### src/rtl/win_event_gen.sv
// Win-event producer: counts the bird's column advances, strobes pin/farMost on a far-column win,
// and clears or locks the playfield from the counter's out line. Optional: ACK_RETRY_EN (strobe re-send).
module win_event_gen #(
  parameter int NCOLS        = 8,
  parameter int CLEAR_CYCLES = 4
`ifdef ACK_RETRY_EN
  ,parameter int ACK_TIMEOUT = 16
`endif
) (
  input  logic                     clk,
  input  logic                     reset,
  input  logic                     tick,
  input  logic                     crash,
  input  logic                     win_out,
  output logic                     pin,
  output logic                     farMost,
  output logic                     field_reset,
  output logic                     locked,
  output logic [$clog2(NCOLS)-1:0] column
);

  localparam int CW = $clog2(NCOLS);
  localparam int KW = (CLEAR_CYCLES > 1) ? $clog2(CLEAR_CYCLES) : 1;
  localparam logic [CW-1:0] COL_LAST = CW'(NCOLS - 1);
  localparam logic [KW-1:0] CLR_LAST = KW'(CLEAR_CYCLES - 1);

  typedef enum logic [2:0] {
    RUN      = 3'd0,
    SEND     = 3'd1,
    WAIT_ACK = 3'd2,
    CLEAR    = 3'd3,
    LOCK     = 3'd4
  } state_t;

  state_t        state_q, state_d;
  logic [CW-1:0] column_q, column_d;
  logic [KW-1:0] clr_q, clr_d;
  logic          to_fire;

`ifdef ACK_RETRY_EN
  localparam int TW = (ACK_TIMEOUT > 1) ? $clog2(ACK_TIMEOUT) : 1;
  localparam logic [TW-1:0] TO_LAST = TW'(ACK_TIMEOUT - 1);

  logic [TW-1:0] to_q, to_d;

  // Counts unacknowledged WAIT_ACK cycles; every SEND restarts the window.
  always_comb begin
    to_d = to_q;
    if (state_q == SEND) to_d = '0;
    else if (state_q == WAIT_ACK && !win_out) to_d = to_q + TW'(1);
  end

  assign to_fire = (state_q == WAIT_ACK) && !win_out && (to_q == TO_LAST);

  always_ff @(posedge clk) begin
    if (reset) to_q <= '0;
    else       to_q <= to_d;
  end
`else
  assign to_fire = 1'b0;
`endif

  always_comb begin
    state_d  = state_q;
    column_d = column_q;
    clr_d    = clr_q;
    case (state_q)
      RUN: begin
        if (crash) begin
          state_d  = CLEAR;
          column_d = '0;
        end else if (tick) begin
          if (column_q == COL_LAST) state_d  = SEND;
          else                      column_d = column_q + CW'(1);
        end
      end
      SEND: begin
        if (win_out) begin
          state_d  = CLEAR;
          column_d = '0;
        end else begin
          state_d  = WAIT_ACK;
        end
      end
      WAIT_ACK: begin
        if (win_out) begin
          state_d  = CLEAR;
          column_d = '0;
        end else if (to_fire) begin
          state_d  = SEND;
        end
      end
      CLEAR: begin
        // out still high after the strobe dropped means the counter is saturated.
        if (clr_q == CLR_LAST) begin
          clr_d   = '0;
          state_d = win_out ? LOCK : RUN;
        end else begin
          clr_d   = clr_q + KW'(1);
        end
      end
      LOCK:    state_d = LOCK;
      default: begin
        state_d  = RUN;
        column_d = '0;
        clr_d    = '0;
      end
    endcase
  end

  always_ff @(posedge clk) begin
    if (reset) begin
      state_q  <= RUN;
      column_q <= '0;
      clr_q    <= '0;
    end else begin
      state_q  <= state_d;
      column_q <= column_d;
      clr_q    <= clr_d;
    end
  end

  assign pin         = (state_q == SEND);
  assign farMost     = pin;
  assign field_reset = (state_q == CLEAR) || (state_q == LOCK);
  assign locked      = (state_q == LOCK);
  assign column      = column_q;

endmodule

### config.mk
export PLATFORM = ihp-sg13g2
export DESIGN_NAME = win_event_gen
export DESIGN_NICKNAME = d
export VERILOG_FILES = /design/src/rtl/win_event_gen.sv
export SDC_FILE = /design/constraint.sdc
export NUM_CORES = 1
export LEC_CHECK = 0
export ABC_CLOCK_PERIOD_IN_PS = 2700
export BUFFER_PORTS_ARGS = -buffer_cell sg13g2_buf_2
export CORE_AREA = 20 20 83 86
export CTS_CLUSTER_DIAMETER = 200
export DETAILED_ROUTE_END_ITERATION = 10
export DIE_AREA = 0 0 103 106
export GPL_ROUTABILITY_DRIVEN = 0
export HOLD_SLACK_MARGIN = 0.12
export PLACE_DENSITY = 0.4
export SYNTH_ARGS = -nofsm -noshare
export SYNTH_HDL_FRONTEND = slang
export SYNTH_SLANG_ARGS = --single-unit
export TNS_END_PERCENT = 1
### constraint.sdc
create_clock -name clk -period 2.7 [get_ports clk]
set_clock_uncertainty 0.2 [all_clocks]
set_input_delay 0.675 -clock clk [delete_from_list [all_inputs] [get_ports clk]]
set_output_delay 0.675 -clock clk [all_outputs]
set_load 0.02 [all_outputs]
==> impl_metrics.csv, run 1 <==
group,metric,value,unit
place,pre_cts_slack,1020,ps
die,tapCellCount,0,
global_route,grt_pass1_wl,2670,µm
detailed_routing,wl_metal3,672,µm
synthesis,synthFlopType,"dfrbpq_1",
timing,rsz0062_at_grt,"false",
setup_path,endpoint_kind,"output pin",
die,initial_core_util,0.251,
synthesis,synth_top_area_frac,0.413,
pwr,p_per_area,279,nW/µm²
detailed_routing,drcViolationCount,0,
place,placed_area,1060,µm²
synthesis,synthCells,65,
clock_network,clock-sinks,8,
global_route,grt_use_total,0.0232,
timing,drv_fanout,0,
pwr,p_leak,167,nW
timing,setup_tns,0,ps
timing,max_freq,554,MHz
timing,period_minus_slack,1800,ps
setup_path,reg2reg_depth,5,
global_route,grt_max_degree,9,
synthesis,synth_seq_cells,8,
synthesis,yosysSeqAreaShare,0.413,
timing,fin_ws,895,ps
pwr,power,0.304,mW
layout,final_area,1090,µm²
layout,fill_cells,278,
min_path,min_from,"clr_q[1]",
clock_network,hold_buffers,0,
layout,syn2layout_area_growth,14.7,%
setup_path,rr_endpoint,"state_q[0]",
global_route,grt_overflow,0,
run,max_cap_viol_count,0,
timing,hold_viol,0,
pwr,p_int,0.226,mW
detailed_routing,drt-metal2-wl,959,µm
min_path,hold-path-cell-count,2,
setup_path,cp-startpoint,"state_q[2]",
die,rows,16,
min_path,hold_path.class,"reg -> reg",
layout,final_nets,93,
synthesis,yosysTopAreaCell,"dfrbpq_1",
setup_path,critPathLaunchType,"register",
detailed_routing,routedWlPerCell,19.2,µm
pwr,clkPwrFrac,0.156,
detailed_routing,antenna_left,0,
die,floorplan.die_area,10900,µm²
die,die_x,103,µm
clock_network,cts_buffer_depth,2,
pwr,power_switching_share,0.255,
synthesis,avgSynthCellArea,14.6,µm²
clock_network,htree_levels,1,
synthesis,synth_area,949,µm²
setup_path,crit_required,1820,ps
detailed_routing,dr.pass1.iters,3,
detailed_routing,drt_wl_total,1660,µm
detailed_routing,viasPerCell,5.47,
synthesis,synth_warnings,1,
timing,max_slew_margin,0.891,
clock_network,clk_transition_reported_paths,50,ps
die,ioPinCount,12,
timing,setup_violations,0,
die,die_h,106,µm
clock_network,clk-insertion-delay-late,150,ps
setup_path,r2r-start,"state_q[0]",
pwr,ir_worst_vdd,1.57,mV
clock_network,cts_buffers,3,
place,hpwl,1370,µm
clock_network,postCtsSetupBuffers,0,
setup_path,worstPathArrival,930,ps
global_route,antenna_found_initial,0,
synthesis,synthTopCellsByArea,"dfrbpq_1 (41%), a21oi_1 (7.6%), nand3_1 (5.7%)",
timing,fin_crit_sh,0.668,
place,port_buffers,11,
die,core-area,3770,µm²
global_route,grt_pass1_vias,435,
clock_network,cts_resized,0,
layout,layout-drive-gt1-share,0.186,
detailed_routing,vias,470,
run_status,outcome,"finished clean",
setup_path,critical_path_class,"reg -> out",
detailed_routing,wl_metal4,23,µm
setup_path,r2r_slack,1320,ps
pwr,p_comb_frac,0.237,
setup_path,cp_max_fo,7,
timing,tightest_slew,272,ps
timing,hold-worst-slack,127,ps
detailed_routing,drt_first_iter_violations,15,
pwr,seqPwrFrac,0.608,
clock_network,cts_tree,"done",
clock_network,clockRootBuffer,"buf_2",
timing,slew_violations,0,
layout,num_antenna_cells,0,
synthesis,synth.distinct_cells,23,
pwr,p_switching,0.0773,mW
min_path,hold_end,"clr_q[1]",
## synthesized netlist by cell type, types with 2 or more instances
library cell  count
a21oi_1           8
dfrbpq_1          8
inv_1             8
nand3_1           6
nor2_1            4
o21ai_1           4
a221oi_1          3
nand2_1           3
nor2b_1           3
nor3_1            3
a21o_1            2
buf_1             2
## layout by cell type (no fill, tap or decap), types with 2 or more instances in the layout
cell	instances
buf_2	14
inv_1	8
a21oi_1	8
dfrbpq_1	8
tiehi	8
nand3_1	6
nor2_1	4
o21ai_1	4
nand2_1	3
nor2b_1	3
nor3_1	3
a221oi_1	3
buf_1	3
a21o_1	2
## area by class of cell
cell class              instances  area [µm²]  area share
multi-input cells              44         439       0.403
flip-flops and latches          8         392       0.360
repair buffers                 14         122       0.112
tie cells                       8        58.1      0.0533
inverters                       9        50.8      0.0467
clock buffers                   3        27.2      0.0250
## power by group through the flow
stage / logic [mW] / clock network (mW) / registers (mW)
after floorplan: 0.0561 / 0 / 0.184
after global placement: 0.0728 / 0 / 0.187
after CTS: 0.0725 / 0.0506 / 0.184
final: 0.0719 / 0.0473 / 0.185
after detailed placement: 0.0722 / 0 / 0.187
after global routing: 0.0805 / 0.0528 / 0.186
## kinds of logic after synthesis
logic type      count (synthesis)  share of synthesized area
other cells                     1                    0.00765
simple gates                   25                      0.245
buf+inv                        12                      0.117
flops                           8                      0.413
mux                             1                     0.0191
compound gates                 18                      0.199
## metal layers
layer | part of all wire | track usage | up-vias
Metal2 | 0.58 | 0.0611 | 197
Metal3 | 0.41 | 0.0355 | 6
Metal1 | - | - | 267
Metal5 | 0 | 0 | -
Metal4 | 0.014 | 0 | 0
## metrics by stage
step / instances / utilization
6_report: 86 / 0.288
5_1_grt: 86 / 0.288
4_1_cts: 86 / 0.288
3_5_place_dp: 83 / 0.281
3_3_place_gp: 83 / 0.281
2_1_floorplan: 72 / -
## worst max-delay path: stages, from the launching register on
cell and delay (ps):
dfrbpq_1 220, buf_1 160, nand2_1 150, inv_1 70, a21o_1 80, buf_2 100
## sequential cells by signal (all words and copies together), names as in the netlist
name and cells:
clr_q 2, column 3, state_q 3
## how the worst max path moves through the flow
stage	cells past startpoint	end	slack [ps]
6_report	5	field_reset	900
5_1_grt	5	field_reset	750
4_1_cts	3	field_reset	870
3_5_place_dp	5	state_q[0]	1020
3_3_place_gp	3	field_reset	1030
2_1_floorplan	4	pin	950
No activity file was read; power rests on OpenSTA's default activity.
==> run 2, diff against run 1 <==
ABC_CLOCK_PERIOD_IN_PS = 1850   (was 2700)
clock period = 1.85 ns   (was 2.7 ns; I/O delays follow)
==> impl_metrics.csv, run 2 (synthesized netlist as in run 1, its figures left out) <==
group,metric,value,unit
run_status,outcome,"finished clean",
layout,final_cell_mix,"buf_2 (14), inv_1 (8), a21oi_1 (8), dfrbpq_1 (8), tiehi (8)",
place,hpwl,1390,µm
die,ioPinCount,12,
global_route,grt_use_total,0.0244,
run,max_cap_viol_count,0,
pwr,power,0.447,mW
setup_path,endpoint_kind,"output pin",
detailed_routing,drt_wl_total,1720,µm
detailed_routing,vias,469,
place,placed_area,1070,µm²
global_route,grt_overflow,0,
pwr,p_switching,0.115,mW
pwr,power_switching_share,0.258,
pwr,p_int,0.331,mW
pwr,seqPwrFrac,0.604,
die,core-area,3770,µm²
clock_network,cts_buffers,3,
place,port_buffers,11,
timing,drv_fanout,0,
layout,layout-drive-gt1-share,0.184,
timing,tightest_slew,285,ps
layout,num_antenna_cells,0,
setup_path,crit_required,1190,ps
setup_path,cp_max_fo,7,
clock_network,cts_tree,"done",
layout,final_nets,94,
clock_network,clockRootBuffer,"buf_2",
global_route,grt_max_degree,9,
detailed_routing,viasPerCell,5.39,
global_route,grt_pass1_wl,2790,µm
timing,max_freq,650,MHz
detailed_routing,dr.pass1.iters,4,
die,rows,16,
die,die_x,103,µm
clock_network,hold_buffers,0,
clock_network,cts_buffer_depth,2,
clock_network,postCtsSetupBuffers,0,
die,floorplan.die_area,10900,µm²
global_route,grt_pass1_vias,482,
detailed_routing,drcViolationCount,0,
die,tapCellCount,0,
setup_path,r2r_slack,480,ps
layout,mostFrequentLayoutCell,"buf_2",
setup_path,critPathLaunchType,"register",
global_route,antenna_found_initial,0,
clock_network,htree_levels,1,
pwr,p_leak,167,nW
detailed_routing,routedWlPerCell,19.7,µm
pwr,p_per_area,408,nW/µm²
pwr,ir_worst_vdd,2.92,mV
setup_path,worstPathArrival,880,ps
timing,hold_viol,0,
pwr,clkPwrFrac,0.156,
clock_network,clk-insertion-delay-late,150,ps
timing,slew_violations,0,
setup_path,critical_path_class,"reg -> out",
timing,setup_violations,0,
clock_network,cts_resized,0,
die,die_h,106,µm
die,initial_core_util,0.251,
timing,period_minus_slack,1540,ps
clock_network,clock-sinks,8,
detailed_routing,drt_first_iter_violations,16,
layout,final_area,1100,µm²
detailed_routing,antenna_left,0,
layout,syn2layout_area_growth,15.5,%
clock_network,clk_transition_reported_paths,50,ps
timing,max_slew_margin,0.886,
pwr,p_comb_frac,0.240,
timing,setup_tns,0,ps
min_path,hold_path.class,"reg -> reg",
timing,rsz0062_at_grt,"false",
timing,fin_crit_sh,0.831,
layout,fill_cells,279,
## run 2: cell types whose count changed in the layout (fill, tap and decap cells not counted), sizes merged
cell	change
buf	+1
## run 2: layout make-up
| class | instances | area [µm²] | area share |
|---|---|---|---|
| Inverter | 9 | 50.8 | 0.0464 |
| Clock buffer | 3 | 27.2 | 0.0248 |
| Multi-Input combinational cell | 44 | 439 | 0.401 |
| Timing Repair Buffer | 15 | 129 | 0.118 |
| Sequential cell | 8 | 392 | 0.358 |
| Tie cell | 8 | 58.1 | 0.0530 |
## run 2: final timing paths
path              cells past startpoint           to       start
setup reg to reg                      5   state_q[0]  state_q[2]
hold reg to reg                       2     clr_q[1]    clr_q[1]
hold / removal                        2     clr_q[1]    clr_q[1]
setup / recovery                      5  field_reset  state_q[1]
## run 2: routing by layer
| layer | track usage | vias to the layer above | wire length [µm] |
|---|---|---|---|
| Metal1 | - | 267 | - |
| Metal2 | 0.0616 | 192 | 1010 |
| Metal3 | 0.0392 | 10 | 672 |
| Metal4 | 0 | 0 | 31 |
| Metal5 | 0 | - | 0 |
## run 2: through the flow
stage               hold slack (ps)  utilization  instances  setup WS (ps)
finish                          128        0.290         87            312
global route                    171        0.290         87            159
CTS                             131        0.290         87            280
detailed placement              114        0.283         84            377
global placement                123        0.283         84            399
floorplan                      88.8            -         72            317
## run 2: worst max-delay path, cell delays in order, from the launching register on
cell,delay (ps)
dfrbpq_1,240
nor2_1,110
nand2_1,130
inv_1,70
a21o_1,80
buf_2,100
## run 2: power groups by stage
stage          clock, mW  combinational [mW]  sequential [mW]
6_report          0.0697               0.107            0.270
5_1_grt           0.0829               0.118            0.272
3_3_place_gp           0               0.108            0.274
3_5_place_dp           0               0.107            0.274
2_1_floorplan          0              0.0819            0.268
4_1_cts           0.0739               0.107            0.270
==> run 3, diff against run 2 <==
ABC_CLOCK_PERIOD_IN_PS = 1300   (was 1850)
PLACE_DENSITY = 0.42   (was 0.4)
clock period = 1.3 ns   (was 1.85 ns; I/O delays follow)
==> impl_metrics.csv, run 3 (synthesized netlist as in run 1, its figures left out) <==
group,metric,value,unit
run_status,outcome,"finished clean",
layout,final_area,1280,µm²
global_route,grt_overflow,0,
clock_network,cts_tree,"done",
clock_network,clk_transition_reported_paths,60,ps
setup_path,reg2reg_depth,7,
global_route,grt_use_total,0.0255,
die,tapCellCount,0,
layout,num_antenna_cells,0,
setup_path,max_stage_delay,230,ps
detailed_routing,vias,520,
setup_path,cp_max_fo,4,
setup_path,critPathLaunchType,"register",
die,floorplan.die_area,10900,µm²
clock_network,clockRootBuffer,"buf_2",
timing,rsz0062_at_grt,"true",
place,placed_cells,88,
detailed_routing,viasPerCell,5.20,
die,die_x,103,µm
detailed_routing,routedWlPerCell,18.5,µm
timing,setup_violations,0,
detailed_routing,drt_wl_total,1850,µm
detailed_routing,antenna_left,0,
detailed_routing,drcViolationCount,0,
detailed_routing,drt_first_iter_violations,32,
layout,final_util,0.339,
clock_network,cts_buffer_depth,2,
global_route,grt_max_degree,8,
setup_path,path_buf_inv,3,
run,max_cap_viol_count,0,
setup_path,endpoint_kind,"output pin",
setup_path,crit_required,770,ps
layout,stdcell_count,100,
place,hpwl,1410,µm
clock_network,clock-sinks,8,
clock_network,hold_buffers,0,
detailed_routing,dr.pass1.iters,4,
setup_path,critical_path_class,"reg -> out",
timing,drv_fanout,0,
timing,max_freq,803,MHz
timing,hold_viol,0,
clock_network,clk-insertion-delay-late,160,ps
global_route,grt_pass1_wl,2970,µm
die,ioPinCount,12,
die,die_h,106,µm
layout,syn2layout_area_growth,34.8,%
place,pre_cts_slack,58.7,ps
pwr,p_per_area,576,nW/µm²
setup_path,worstPathArrival,720,ps
min_path,hold_path.class,"in -> reg",
clock_network,cts_buffers,3,
setup_path,crit_chain,"buf_8 -> inv_4 -> nor3_2 -> buf_2",
timing,fin_crit_sh,0.958,
global_route,antenna_found_initial,0,
global_route,grt_pass1_vias,507,
timing,tightest_slew,133,ps
die,initial_core_util,0.251,
setup_path,cp_top_family,"buffers and inverters",
timing,fin_ws,54.0,ps
detailed_routing,wl_metal4,28,µm
detailed_routing,wl_metal3,816,µm
clock_network,htree_levels,1,
layout,layout-drive-gt1-share,0.300,
detailed_routing,drt-metal2-wl,1000,µm
min_path,hold-path-cell-count,2,
die,rows,16,
pwr,ir_worst_vdd,2.88,mV
place,placed_area,1110,µm²
layout,final_nets,107,
die,core-area,3770,µm²
place,port_buffers,11,
pwr,p_leak,159,nW
layout,final_cell_mix,"buf_2 (14), buf_1 (13), a21oi_1 (8), tiehi (8)",
timing,max_slew_margin,0.947,
layout,mostFrequentLayoutCell,"buf_2",
setup_path,crit_cells,4,
setup_path,cpMaxStageDelayCell,"dfrbpq_2",
timing,slew_violations,0,
timing,setup_tns,0,ps
timing,period_minus_slack,1250,ps
-- run 3: cell types whose count changed in the layout (fill, tap and decap cells not counted), moves of 2 or more --
cell      previous run  this run
inv_1                8         6
buf_1                4        13
buf_8                0         3
dfrbpq_1             8         5
dfrbpq_2             0         3
-- run 3: final timing paths --
path                                 start    endpoint  slack (ps)
worst max register to register  state_q[0]  state_q[0]          90
worst min register to register    clr_q[1]    clr_q[1]         130
worst max-delay path            state_q[0]     farMost          50
worst min-delay path                 reset    clr_q[1]         130
-- run 3: metrics by stage --
| step | power, mW | hold slack (ps) |
|---|---|---|
| 6_report | 0.737 | 128 |
| 5_1_grt | 0.774 | 131 |
| 4_1_cts | 0.675 | 125 |
| 3_5_place_dp | 0.553 | 116 |
| 3_3_place_gp | 0.553 | 116 |
| 2_1_floorplan | 0.501 | 88.8 |
-- run 3: area by class of cell --
type / instances / area [µm²]
clock buffer: 3 / 27.2
tie: 8 / 58.1
sequential: 8 / 397
timing repair buffer: 28 / 279
multi-input combinational: 44 / 459
fill: 263 / 2490
inverter: 9 / 58.1
-- run 3: where the power goes --
part | switching (mW) | internal, mW
Clock | 0.0572 | 0.0458
Combinational | 0.116 | 0.133
Sequential | 0.0193 | 0.365
Total | 0.192 | 0.544
-- run 3: routing by layer --
metal | vias to the layer above | part of all wire | track usage
Metal1 | 295 | - | -
Metal2 | 217 | 0.54 | 0.0639
Metal3 | 8 | 0.44 | 0.0415
Metal4 | 0 | 0.015 | 0
Metal5 | - | 0 | 0
-- run 3: worst register-to-register path, delay by kind of cell (launching register included) --
kind	cells	stage delay, ps
AND/OR/NAND/NOR	2	180
flip-flops	1	230
multiplexers	1	180
AO/OA/AOI/OAI	1	90
buffers and inverters	3	230
-- run 3: what timing repair did --
action,4_1_cts,5_1_grt
cloned,0,0
setup buffers,3,6
resized for setup,5,12
setup endpoints to repair,2,4
pin swaps,0,6
